### src/rtl/riscv_pkg.sv
// Shared RISC-V front-end definitions: datapath widths, PC step and fetch buffer entry.
package riscv_pkg;

   localparam int XLEN    = 32;
   localparam int INSTR_W = 32;
   localparam int PC_STEP = 4;

   localparam logic [XLEN-1:0] RESET_PC_DEFAULT = 32'h0000_0000;

   // One buffered fetch: the instruction word together with the PC it came from.
   typedef struct packed {
      logic [XLEN-1:0]    pc;
      logic [INSTR_W-1:0] instr;
   } fetch_entry_t;

endpackage

### src/rtl/fetch_fifo.sv
// fetch_fifo: small synchronous FIFO of fetch entries. The head entry is read
// straight out of the array, so a pushed word is visible one cycle after the push.
// Flush empties the buffer and wins over a same-cycle push or pop.
module fetch_fifo
   import riscv_pkg::*;
#(
   parameter int DEPTH = 4,
   parameter int CNT_W = $clog2(DEPTH) + 1
) (
   input  logic             clk,
   input  logic             reset,
   input  logic             push,
   input  logic             pop,
   input  logic             flush,
   input  fetch_entry_t     wr_data,
   output fetch_entry_t     rd_data,
   output logic [CNT_W-1:0] count,
   output logic             empty,
   output logic             full
);
   localparam int AW = $clog2(DEPTH);

   fetch_entry_t     r_mem [DEPTH];
   // Pointers carry one extra wrap bit so that full and empty are distinguishable.
   logic [CNT_W-1:0] r_wr_ptr;
   logic [CNT_W-1:0] r_rd_ptr;
   logic             w_do_push;
   logic             w_do_pop;

   assign count     = r_wr_ptr - r_rd_ptr;
   assign empty     = (count == '0);
   assign full      = (count == CNT_W'(DEPTH));
   assign w_do_push = push && !flush;
   assign w_do_pop  = pop && !flush && !empty;
   assign rd_data   = r_mem[r_rd_ptr[AW-1:0]];

   // Storage array: written on push only, no reset so it maps onto plain RAM.
   always_ff @(posedge clk) begin
      if (w_do_push) begin
         r_mem[r_wr_ptr[AW-1:0]] <= wr_data;
      end
   end

   // Pointer update: flush rewinds both pointers, otherwise advance on push/pop.
   always_ff @(posedge clk or posedge reset) begin
      if (reset) begin
         r_wr_ptr <= '0;
         r_rd_ptr <= '0;
      end else if (flush) begin
         r_wr_ptr <= '0;
         r_rd_ptr <= '0;
      end else begin
         if (w_do_push) r_wr_ptr <= r_wr_ptr + CNT_W'(1);
         if (w_do_pop)  r_rd_ptr <= r_rd_ptr + CNT_W'(1);
      end
   end

   // The front end's credit scheme must never push into a full buffer.
   a_no_push_when_full : assert property (@(posedge clk) disable iff (reset) !(push && full && !flush));

endmodule

### src/rtl/fetch_unit.sv
// fetch_unit: owns the PC, issues in-order word fetches to instruction memory,
// buffers returned words with their PCs and hands them to decode. EX redirects
// flush the buffer and discard every response still in flight.
module fetch_unit
   import riscv_pkg::*;
#(
   parameter logic [XLEN-1:0] RESET_PC   = RESET_PC_DEFAULT,
   parameter int              FIFO_DEPTH = 4,
   parameter int              CNT_W      = $clog2(FIFO_DEPTH) + 1
) (
   input  logic               clk,
   input  logic               reset,
   output logic               imem_req_valid,
   input  logic               imem_req_ready,
   output logic [XLEN-1:0]    imem_req_addr,
   input  logic               imem_resp_valid,
   input  logic [INSTR_W-1:0] imem_resp_data,
   output logic               instr_valid,
   input  logic               instr_ready,
   output logic [INSTR_W-1:0] instr,
   output logic [XLEN-1:0]    instr_pc,
   input  logic               redirect_valid,
   input  logic [XLEN-1:0]    redirect_pc
);
   localparam logic [CNT_W:0]   CREDITS = (CNT_W+1)'(FIFO_DEPTH);
   localparam logic [XLEN-1:0]  STEP    = XLEN'(PC_STEP);

   logic [XLEN-1:0]  r_fetch_pc;
   logic [XLEN-1:0]  r_resp_pc;
   logic [CNT_W-1:0] r_outstanding;
   logic [CNT_W-1:0] r_drop_cnt;
   logic             r_started;

   logic [XLEN-1:0]  w_redirect_target;
   logic [CNT_W:0]   w_credit_used;
   logic             w_req_fire;
   logic             w_push;
   logic             w_pop;
   logic [CNT_W-1:0] w_fifo_count;
   logic             w_fifo_empty;
   logic             w_fifo_full;
   fetch_entry_t     w_push_entry;
   fetch_entry_t     w_head;

   assign w_redirect_target = redirect_pc & ~XLEN'(3);

   // A request may only go out when every in-flight word is guaranteed a slot.
   assign w_credit_used  = {1'b0, r_outstanding} + {1'b0, w_fifo_count};
   assign imem_req_valid = r_started && !redirect_valid && (w_credit_used < CREDITS);
   assign imem_req_addr  = r_fetch_pc;
   assign w_req_fire     = imem_req_valid && imem_req_ready;

   // Responses are kept only when nothing is pending to be dropped and no redirect is happening now.
   assign w_push       = imem_resp_valid && (r_drop_cnt == '0) && !redirect_valid;
   assign w_push_entry = '{pc: r_resp_pc, instr: imem_resp_data};
   assign w_pop        = instr_valid && instr_ready;

   assign instr_valid = !w_fifo_empty;
   assign instr       = w_head.instr;
   assign instr_pc    = w_head.pc;

   fetch_fifo #(
      .DEPTH (FIFO_DEPTH),
      .CNT_W (CNT_W)
   ) u_fifo (
      .clk     (clk),
      .reset   (reset),
      .push    (w_push),
      .pop     (w_pop),
      .flush   (redirect_valid),
      .wr_data (w_push_entry),
      .rd_data (w_head),
      .count   (w_fifo_count),
      .empty   (w_fifo_empty),
      .full    (w_fifo_full)
   );

   // PC, in-flight and drop bookkeeping; a redirect reloads both PCs and marks all in-flight words stale.
   always_ff @(posedge clk or posedge reset) begin
      if (reset) begin
         r_started     <= 1'b0;
         r_fetch_pc    <= RESET_PC;
         r_resp_pc     <= RESET_PC;
         r_outstanding <= '0;
         r_drop_cnt    <= '0;
      end else begin
         r_started     <= 1'b1;
         r_outstanding <= r_outstanding + CNT_W'(w_req_fire) - CNT_W'(imem_resp_valid);
         if (redirect_valid) begin
            r_fetch_pc <= w_redirect_target;
            r_resp_pc  <= w_redirect_target;
            r_drop_cnt <= r_outstanding - CNT_W'(imem_resp_valid);
         end else begin
            if (w_req_fire) r_fetch_pc <= r_fetch_pc + STEP;
            if (w_push)     r_resp_pc  <= r_resp_pc + STEP;
            if (imem_resp_valid && (r_drop_cnt != '0)) r_drop_cnt <= r_drop_cnt - CNT_W'(1);
         end
      end
   end

   // Counter sanity: in-flight never exceeds the credit pool, stale count never exceeds in-flight.
   a_outstanding_bound : assert property (@(posedge clk) disable iff (reset) r_outstanding <= CNT_W'(FIFO_DEPTH));
   a_drop_bound        : assert property (@(posedge clk) disable iff (reset) r_drop_cnt <= r_outstanding);

endmodule
### config.mk
export PLATFORM = ihp-sg13g2
export DESIGN_NAME = fetch_unit
export DESIGN_NICKNAME = d
export VERILOG_FILES = /design/src/rtl/riscv_pkg.sv /design/src/rtl/fetch_fifo.sv /design/src/rtl/fetch_unit.sv
export SDC_FILE = /design/constraint.sdc
export NUM_CORES = 1
export LEC_CHECK = 0
export BUFFER_PORTS_ARGS = -buffer_cell sg13g2_buf_2
export CAP_MARGIN = 10
export CORE_MARGIN = 20
export CORE_UTILIZATION = 59
export DETAILED_ROUTE_END_ITERATION = 12
export GPL_ROUTABILITY_DRIVEN = 0
export GPL_TIMING_DRIVEN = 0
export PLACE_DENSITY_LB_ADDON = 0.1
export SYNTH_ARGS = -nofsm -noshare
export SYNTH_HDL_FRONTEND = slang
export SYNTH_SLANG_ARGS = --single-unit
### constraint.sdc
create_clock -name clk -period 3.4 [get_ports clk]
set_clock_uncertainty 0.1 [all_clocks]
set_input_delay 0.51 -clock clk [delete_from_list [all_inputs] [get_ports clk]]
set_output_delay 0.51 -clock clk [all_outputs]
set_load 0.01 [all_outputs]
[After elaboration in Yosys (flattened, before gate mapping)]
Memory sizes are Yosys's and may differ from the RTL's.
Index checks and enable logic that the tools add are counted.
Storage, ports and cells
  register bits after elaboration: 77
  RAM bits: 256
  input port bits: 70
  logic and storage cells: 51
  memories kept: 1
Operators by class
  $add $sub $neg: 10
  order comparisons: 1
  multiplexer cells: 12
  reductions and logical operators: 20
Memory list
  u_fifo.r_mem: words 4, width 64, rd ports 1, clocked after Yosys merged registers in 0, write ports 1, RTL line fetch_fifo.sv:23  | fetch_entry_t r_mem [DEPTH];
Operators by type and width (number)
  $mux W32: 4
  $add A32 B3 Y32 const B: 2
  $mux W3: 6
  $logic_and A1 B1 Y1: 10
  $reduce_bool A2 Y1: 5
  $add A3 B1 Y3 const B: 2
  $logic_not A3 Y1: 2
  $sub A3 B1 Y3: 2
  $add A3 B3 Y4: 1
  $lt A4 B3 Y1 const B: 1
  $add A3 B1 Y3: 1
  $reduce_bool A3 Y1: 1
  $sub A3 B1 Y3 const B: 1
  $sub A3 B3 Y3: 1
  $logic_not A1 Y1: 2
  $mux W1: 2

[Depth between registers and ports, before layout]
Gate-level depths: netlist (run 1).
  depth in word-level cells: 8
  depth in mapped cells: 10

[Cells and area by module]
Synthesis (run 1) repeated with hierarchy kept, for this count alone.
Second synthesis, totals
  cells, all modules: 1128
  area, all modules: 28572.7 um2
Modules (own cells, without submodules)
  fetch_fifo: times used 1, cells an instance 671, area an instance 21286.5 um2, seq. area each 12835.1 um2
  fetch_unit: times used 1, cells an instance 457, area an instance 7286.2 um2, seq. area each 3282.2 um2

[Worst setup path after synthesis (run 1)]
No wires, ideal clock.
  kind: register to output
  start: register u_fifo.r_rd_ptr[0]
  end: output port instr_pc[22]
  arrival: 1.150 ns
  slack: 1.640 ns
  stages on the path, launching flop included: 5
  path buffers: 3
  cell sequence: dfrbpq_1 > buf_2 > buf_1 > buf_1 > mux4_1
On the way
  word-level cells in the longest chain between the ends: 1
RTL lines
  start: declaration: RTL line fetch_fifo.sv:26  | logic [CNT_W-1:0] r_rd_ptr;
  start signal: assignment: RTL line fetch_fifo.sv:54  | if (w_do_pop) r_rd_ptr <= r_rd_ptr + CNT_W'(1);
  $mem_v2 Z4 W64
  end: declaration: RTL line fetch_unit.sv:21  | output logic [XLEN-1:0] instr_pc,
No other way between the ends.

[Worst setup path in the final report (run 1)]
  start: register u_fifo.r_rd_ptr[0]
  end: output port instr_pc[28]
Same word-level chain as after synthesis.

==> results of run 1 <==
-- critical path, cell delays in order (launching register included) --
cell,delay [ps]
dfrbpq_1,170
buf_2,100
buf_1,120
buf_1,270
buf_1,230
buf_1,400
mux4_1,340
buf_2,100
-- cell type report --
type	count	area (um2)
Buffer	108	1370
Tie cell	253	1840
Clock inverter	1	5.44
Timing Repair Buffer	239	2020
Clock buffer	58	2430
Inverter	38	207
Sequential cell	321	15700
Multi-Input combinational cell	682	10700
Fill cell	1796	11700
-- state kept, by name, summed over array words and instances (netlist names) --
register / count
u_fifo.r_mem: 248
imem_req_addr: 30
r_resp_pc: 30
r_drop_cnt: 3
r_outstanding: 3
u_fifo.r_rd_ptr: 3
u_fifo.r_wr_ptr: 3
r_started: 1
-- power by group through the flow --
stage | sequential, W | combinational (W) | clock, W
3_3_place_gp | 0.00649 | 0.00240 | 0
4_1_cts | 0.00647 | 0.00250 | 0.00343
3_5_place_dp | 0.00651 | 0.00247 | 0
5_1_grt | 0.00652 | 0.00266 | 0.00356
6_report | 0.00647 | 0.00246 | 0.00342
2_1_floorplan | 0.00642 | 0.00170 | 0
-- cells in the mapped netlist, drive strengths merged, types with 5 or more instances --
| master | number | area [um2] |
|---|---|---|
| nand4 | 18 | 196 |
| nor3 | 24 | 240 |
| nor4 | 10 | 142 |
| xor2 | 22 | 319 |
| mux4 | 62 | 2360 |
| nand3 | 20 | 181 |
| dfrbpq | 321 | 15700 |
| o21ai | 55 | 499 |
| xnor2 | 25 | 363 |
| nor2b | 5 | 45.4 |
| a22oi | 21 | 228 |
| inv | 38 | 207 |
| nand2 | 51 | 370 |
| nand2b | 8 | 78.0 |
| a21oi | 17 | 154 |
| and4 | 8 | 118 |
| mux2 | 267 | 4850 |
| nor2 | 48 | 352 |
| and2 | 12 | 109 |
| buf | 107 | 1360 |
-- layer usage --
| layer | vias to the layer above | track usage, % | part of all wire (%) |
|---|---|---|---|
| Metal1 | 5283 | - | - |
| Metal2 | 4667 | 25.4 | 53 |
| Metal3 | 136 | 17.0 | 45 |
| Metal4 | 4 | 0.210 | 1.6 |
| Metal5 | - | 0 | 0.0076 |
-- worst max path at each step --
stage	startpoint	end	slack [ps]	cells past startpoint
detailed placement	redirect_valid	u_fifo.r_mem[3][37]	880	10
floorplan	reset	imem_req_addr[10]	1310	1
CTS	u_fifo.r_rd_ptr[0]	instr_pc[27]	700	7
finish	u_fifo.r_rd_ptr[0]	instr_pc[28]	740	7
global route	u_fifo.r_rd_ptr[0]	instr_pc[25]	580	7
global placement	reset	r_resp_pc[19]	700	2
-- cells by family (layout without fill, tap and decap cells) --
logic type / Yosys count / after routing / synth area share [%]
AND/OR/NAND/NOR: 208 / 208 / 6.71
XOR/XNOR: 47 / 47 / 2.43
other: 2 / 253 / 0.0518
buffers and inverters: 146 / 444 / 5.62
flip-flops: 321 / 321 / 56.1
AO/OA/AOI/OAI: 98 / 98 / 3.38
multiplexers: 329 / 329 / 25.7
-- through the flow --
stage	total power [W]	util, %
after global placement	0.00889	68.0
after CTS	0.0124	74.6
final	0.0124	74.6
after detailed placement	0.00898	69.3
after floorplan	0.00812	-
after global routing	0.0127	74.6
==> flow_summary.json, run 1 <==
{
  "ys_ff_latch": 321,
  "final_cell_mix": "321 x dfrbpq_1, 263 x mux2_1, 249 x tiehi",
  "dr.pass1.iters": 4,
  "combPwrFrac_pct": 19.9,
  "netSwitchingFraction_pct": 19.6,
  "wl_metal2_um": 28000,
  "yosysWarnings": 1,
  "cts_resized": 0,
  "final_area_um2": 34300,
  "dp_hpwl_um": 40400,
  "drv_fanout": 0,
  "synth_flop_cell": "dfrbpq_1",
  "synthesis.area_um2": 28000,
  "drc_errors": 0,
  "hold_depth": 2,
  "required_ps": 2790,
  "setup_violations": 0,
  "holdWs_ps": 183,
  "grt_pass1_wl_um": 80600,
  "clock_latency_ps": 320,
  "p_leak_nw": 1000,
  "end_kind": "primary output",
  "r2r_slack_ps": 1160,
  "crit_path_max_fanout": 8,
  "grt_overflow_total": 0,
  "root_buffer": "buf_8",
  "final_cells": 1700,
  "pwr_density_cell_nw_per_um2": 360,
  "die-area_um2": 66600,
  "wl_metal3_um": 24000,
  "place_ws_ps": 878,
  "syn2layout_area_growth_pct": 22.4,
  "fp.dieH_um": 258,
  "hold_path.startpoint": "u_fifo.r_mem[2][59]",
  "hold_buffers": 0,
  "hold_end": "u_fifo.r_mem[2][59]",
  "finalCritPeriodShare_pct": 78.4,
  "placed_area_um2": 31900,
  "num_vias": 10100,
  "wl_um": 52900,
  "max_slew_margin_pct": 78.4,
  "metal4_length_um": 871,
  "final_antenna_net_count": 0,
  "vias_per_cell": 5.94,
  "rsz0062_at_grt": "false",
  "syn_inst": 1151,
  "r2r_start": "r_resp_pc[2]",
  "clk_path_buf_depth": 3,
  "startpoint_type": "flip-flop",
  "mostFrequentLayoutCell": "dfrbpq_1",
  "synth.distinct_cells": 37,
  "grt_pass1_vias": 11000,
  "nets": 1763,
  "outcome": "completed",
  "antennaDiodeCount": 0,
  "start_util_pct": 60.9,
  "tritoncts": "done",
  "grt_usage_pct": 10.4,
  "rows": 56,
  "setup_tns_ps": 0,
  "die_w_um": 258,
  "cts_setup_buffers": 0,
  "io_pins": 168,
  "seqPwrFrac_pct": 52.4,
  "hold_violations": 0,
  "coreArea_um2": 46000,
  "dpl.cell_count": 1641,
  "p_sw_w": 0.00243,
  "worst_slack_ps": 736,
  "regToRegEndpoint": "r_resp_pc[24]",
  "drv_slew": 0,
  "avgRoutedWirePerCell_um": 31.1,
  "htreeDepth": 3,
  "cp.arrival_ps": 2050,
  "synth_seq_area_share_pct": 56.1,
  "cts_buffers": 50,
  "syn_area_per_cell_um2": 24.4,
  "taps": 0,
  "min_period_ps": 2660,
  "drt_iter0_drc": 489,
  "tightest_slew_ps": 543,
  "hold_path.class": "reg -> reg",
  "ff2ff_path_depth": 10,
  "intPower_w": 0.00993,
  "max_freq_ghz": 0.375,
  "clock_sinks": 321,
  "cap_violations": 0,
  "cts.clk_slew.worst_paths_ps": 30,
  "antenna_found_initial": 0,
  "grt_max_degree": 9,
  "drive_gt1_share_pct": 17.5,
  "criticalPathCategory": "reg -> out",
  "portBuffers": 160,
  "power_frac_clock_pct": 27.7,
  "ir_drop_mv": 4.76
}
(Power assumes the default switching activity.)
==> run 2, diff against run 1 <==
--- a/config.mk
+++ b/config.mk
@@ -8,7 +8,7 @@
 export BUFFER_PORTS_ARGS = -buffer_cell sg13g2_buf_2
 export CAP_MARGIN = 10
 export CORE_MARGIN = 20
-export CORE_UTILIZATION = 59
+export CORE_UTILIZATION = 53
 export DETAILED_ROUTE_END_ITERATION = 12
 export GPL_ROUTABILITY_DRIVEN = 0
 export GPL_TIMING_DRIVEN = 0
==> constraint.sdc (replaced) <==
create_clock -name clk -period 2.3 [get_ports clk]
set_clock_uncertainty 0.1 [all_clocks]
set_input_delay 0.345 -clock clk [delete_from_list [all_inputs] [get_ports clk]]
set_output_delay 0.345 -clock clk [all_outputs]
set_load 0.01 [all_outputs]
==> run 2 against run 1 <==
  * Clock power increased by 48%
  * Sequential cell count unchanged
  * Via count fell by 0.47%
  * First-iteration DRC count is 9.4% lower
  * Register-to-register slack got worse by 980 ps
  * Die area is 9.5% higher
  * Worst setup slack worse by 610 ps
  * Global-route usage shrank 0.90 points
  * Core utilization down 8.5 points
  * Non-clock buffer count increased by 2
==> flow_summary.json, run 2 (same netlist as run 1, synthesis figures left out) <==
{
  "end_kind": "primary output",
  "tritoncts": "done",
  "root_buffer": "buf_8",
  "p_leak_nw": 1360,
  "ir_drop_mv": 6.25,
  "hold_violations": 0,
  "dp_hpwl_um": 40600,
  "crit_path_max_fanout": 8,
  "rsz0062_at_grt": "false",
  "dr.pass1.iters": 4,
  "fp.dieH_um": 270,
  "grt_usage_pct": 9.53,
  "utilization_pct": 66.1,
  "clock_latency_ps": 320,
  "antenna_found_initial": 0,
  "coreArea_um2": 52000,
  "clk_path_buf_depth": 3,
  "grt_pass1_vias": 11100,
  "placed_area_um2": 31900,
  "taps": 0,
  "setup_violations": 0,
  "htreeDepth": 3,
  "drv_slew": 0,
  "die_w_um": 270,
  "holdWs_ps": 106,
  "drv_fanout": 0,
  "min_period_ps": 2170,
  "vias_per_cell": 5.90,
  "outcome": "completed",
  "final_antenna_net_count": 0,
  "startpoint_type": "flip-flop",
  "nets": 1765,
  "io_pins": 168,
  "required_ps": 1860,
  "wl_metal2_um": 27300,
  "drive_gt1_share_pct": 18.1,
  "hold_buffers": 0,
  "tightest_slew_ps": 440,
  "cp.arrival_ps": 1720,
  "cts.clk_slew.worst_paths_ps": 30,
  "avgRoutedWirePerCell_um": 31.1,
  "final_cell_mix": "321 x dfrbpq_1, 263 x mux2_1, 249 x tiehi",
  "worst_slack_ps": 130,
  "max_freq_ghz": 0.461,
  "pwr_density_cell_nw_per_um2": 531,
  "final_area_um2": 34400,
  "antennaDiodeCount": 0,
  "criticalPathCategory": "reg -> out",
  "place_ws_ps": -87.5,
  "clock_sinks": 321,
  "finalCritPeriodShare_pct": 94.3,
  "num_vias": 10000,
  "wl_metal3_um": 24700,
  "cts_buffers": 50,
  "metal4_length_um": 917,
  "rows": 60,
  "cap_violations": 0,
  "mostFrequentLayoutCell": "dfrbpq_1",
  "grt_overflow_total": 0,
  "setup_tns_ps": 0,
  "wl_um": 53000,
  "syn2layout_area_growth_pct": 22.6,
  "largest_reg_flops": 248,
  "drt_iter0_drc": 443,
  "start_util_pct": 53.9,
  "drc_errors": 0,
  "grt_max_degree": 9,
  "portBuffers": 160,
  "max_slew_margin_pct": 82.4,
  "hold_path.class": "in -> reg",
  "die-area_um2": 72900,
  "grt_pass1_wl_um": 81000
}
[run 2: timing repair]
item	4_1_cts	5_1_grt
setup buffers	0	3
gates cloned	0	0
endpoints found under the setup margin	43	23
pin swaps	0	1
gates resized for setup	9	5
[run 2: metrics by stage]
| step | total power [W] | instances |
|---|---|---|
| after floorplan | 0.0120 | 1402 |
| after global placement | 0.0132 | 1562 |
| after detailed placement | 0.0133 | 1640 |
| after CTS | 0.0184 | 1699 |
| after global routing | 0.0189 | 1702 |
| final | 0.0183 | 1702 |
[run 2: layout make-up]
class,instances,area [um2]
multi-input combinational,682,10700
sequential,321,15700
clock inverter,1,5.44
clock buffer,58,2430
buffer,108,1370
tie,253,1840
timing repair buffer,241,2080
inverter,38,207
fill,2333,17700
[run 2: final timing paths]
| kind | start | end | slack (ps) | depth (start not counted) |
|---|---|---|---|---|
| hold / removal | redirect_pc[6] | r_resp_pc[6] | 110 | 3 |
| min in group asynchronous | reset | r_resp_pc[26] | 450 | 4 |
| hold reg to reg | u_fifo.r_mem[3][59] | u_fifo.r_mem[3][59] | 180 | 2 |
| max in group asynchronous | reset | r_drop_cnt[0] | 1010 | 6 |
| setup / recovery | u_fifo.r_rd_ptr[0] | instr_pc[10] | 130 | 7 |
| setup reg to reg | u_fifo.r_wr_ptr[0] | imem_req_addr[21] | 180 | 13 |
[run 2: per-layer routing]
metal	share of wire [%]	track usage [%]	vias to the layer above
Metal5	0.062	0	-
Metal4	1.7	0	6
Metal3	47	15.9	133
Metal2	52	22.9	4624
Metal1	-	-	5280
[run 2: worst max-delay path, cell delays in order (launching register included)]
cell and delay (ps):
dfrbpq_1 170, buf_2 110, buf_1 140, buf_2 190
buf_2 160, buf_2 240, mux4_1 300, buf_2 90
[run 2: report_power, final]
| part | total (W) | switching, W | internal [W] |
|---|---|---|---|
| clock | 0.00505 | 0.00168 | 0.00336 |
| sequential | 0.00956 | 0.000415 | 0.00915 |
| combinational | 0.00365 | 0.00147 | 0.00218 |
| total | 0.0183 | 0.00357 | 0.0147 |
==> run 3, diff against run 2 <==
==> constraint.sdc (replaced) <==
create_clock -name clk -period 2.3 [get_ports clk]
set_clock_uncertainty 0.1 [all_clocks]
set_input_delay 0.23 -clock clk [delete_from_list [all_inputs] [get_ports clk]]
set_output_delay 0.23 -clock clk [all_outputs]
set_load 0.01 [all_outputs]
==> run 3 against run 2 <==
  * Count of clock-buffer cells in the layout stayed put
  * First-iteration DRC count is 1.6% lower
  * Wire length is 1.1% higher
  * Largest cell class unchanged
  * Clock power hardly changed
  * Hold slack worse by 84 ps
  * Critical path depth stayed put
  * Sequential power hardly changed
  * Fmax is 1.9% higher
  * Final cell count is 2.2% higher
  * Combinational power hardly changed
  * Highest routed layer is now Metal4
==> flow_summary.json, run 3 (same netlist as run 1, synthesis figures left out) <==
{
  "tightest_slew_ps": 438,
  "drv_fanout": 0,
  "end_kind": "primary output",
  "final_antenna_net_count": 0,
  "criticalPathCategory": "reg -> out",
  "max_freq_ghz": 0.469,
  "start_util_pct": 53.9,
  "cts.clk_slew.worst_paths_ps": 30,
  "crit_path_max_fanout": 8,
  "cts_buffers": 50,
  "clock_sinks": 321,
  "hold_violations": 0,
  "min_period_ps": 2130,
  "drv_slew": 0,
  "clock_latency_ps": 320,
  "vias_per_cell": 5.83,
  "clk_path_buf_depth": 3,
  "required_ps": 1970,
  "num_vias": 10100,
  "taps": 0,
  "coreArea_um2": 52000,
  "tritoncts": "done",
  "outcome": "completed",
  "die-area_um2": 72900,
  "place_ws_ps": 27.5,
  "wl_metal2_um": 27900,
  "ir_drop_mv": 6.27,
  "p_leak_nw": 1340,
  "rows": 60,
  "rsz0062_at_grt": "false",
  "max_slew_margin_pct": 82.5,
  "grt_pass1_wl_um": 81500,
  "routed.top_layer": "Metal4",
  "drive_gt1_share_pct": 17.5,
  "power_w": 0.0183,
  "avgRoutedWirePerCell_um": 30.8,
  "cp.arrival_ps": 1800,
  "mostFrequentLayoutCell": "dfrbpq_1",
  "fp.dieH_um": 270,
  "largest_reg_flops": 248,
  "setup_violations": 0,
  "cp_common_cell": "buf_2",
  "antenna_found_initial": 0,
  "final_cells": 1739,
  "wl_metal3_um": 24800,
  "nets": 1802,
  "die_w_um": 270,
  "final_cell_mix": "321 x dfrbpq_1, 263 x mux2_1, 249 x tiehi",
  "r2r_slack_ps": 180,
  "antennaDiodeCount": 0,
  "portBuffers": 160,
  "metal4_length_um": 815,
  "htreeDepth": 3,
  "dr.pass1.iters": 4,
  "drt_iter0_drc": 436,
  "root_buffer": "buf_8",
  "dpl.cell_count": 1640,
  "hold_path.class": "in -> reg",
  "grt_pass1_vias": 11200,
  "worst_slack_ps": 170,
  "cap_violations": 0,
  "crit_chain": "buf_2, buf_1, buf_2, buf_1, buf_2, mux4_1, buf_2",
  "wl_um": 53500,
  "grt_overflow_total": 0,
  "worst_path_max_delay_cell": "mux4_1",
  "crit_buf_inv": 6,
  "grt_usage_pct": 9.57,
  "cp_top_family": "buffers and inverters",
  "finalCritPeriodShare_pct": 92.6,
  "pwr_density_cell_nw_per_um2": 523,
  "startpoint_type": "flip-flop",
  "drc_errors": 0,
  "grt_max_degree": 9,
  "io_pins": 168,
  "dp_hpwl_um": 40600,
  "syn2layout_area_growth_pct": 24.7,
  "cpPeakStageDelay_ps": 300
}
run 3: worst reg2reg max path: stages (launching register included):
cell	delay [ps]
dfrbpq_1	170
buf_4	90
buf_1	150
nand2b_1	120
a21oi_1	80
xnor2_1	100
buf_2	90
buf_1	170
nor3_1	140
buf_4	160
buf_8	80
buf_1	210
mux2_1	220
o21ai_1	100
run 3: worst paths after layout:
path                                           from                  end  cells after the start
worst max-delay path             u_fifo.r_rd_ptr[0]         instr_pc[27]                      7
max in group asynchronous                     reset        r_drop_cnt[0]                      6
worst max register to register   u_fifo.r_wr_ptr[0]    imem_req_addr[29]                     13
worst min-delay path                redirect_pc[30]        r_resp_pc[30]                      3
worst min register to register  u_fifo.r_mem[3][59]  u_fifo.r_mem[3][59]                      2
min in group asynchronous                     reset        r_resp_pc[26]                      4
run 3: routing by layer:
metal / vias up / track usage, %
Metal4: 0 / 0.0118
Metal1: 5359 / -
Metal3: 109 / 15.8
Metal2: 4666 / 23.2
Metal5: - / 0
run 3: timing repair:
item | CTS | global route
resized for setup | 5 | 2
hold buffers | 23 | 14
endpoints found under the hold margin | 26 | 18
pin swaps | 0 | 1
setup buffers | 0 | 3
endpoints found under the setup margin | 40 | 35
run 3: cell type report:
cell class              instances  area [um2]
fillers                      2279       17100
flip-flops and latches        321       15700
multi-input cells             682       10700
repair buffers                278        2660
clock buffers                  58        2430
tie cells                     253        1840
plain buffers                 108        1370
inverters                      38         207
clock inverters                 1        5.44
run 3: stage by stage:
| step | cell area, um2 | hold slack (ps) | utilization (%) | TNS [ps] |
|---|---|---|---|---|
| final | 35000 | 22.1 | 67.2 | 0 |
| after global routing | 35000 | 0.0187 | 67.2 | 0 |
| after CTS | 34700 | 0.471 | 66.7 | 0 |
| after detailed placement | 31900 | 179 | 61.3 | 0 |
| after global placement | 31300 | 173 | 60.2 | -7640 |
| after floorplan | 29900 | 162 | - | 0 |
run 3: report_power, final:
group | total (W) | internal, W | switching [W]
clock network | 0.00505 | 0.00336 | 0.00169
logic | 0.00368 | 0.00220 | 0.00148
registers | 0.00956 | 0.00915 | 0.000416
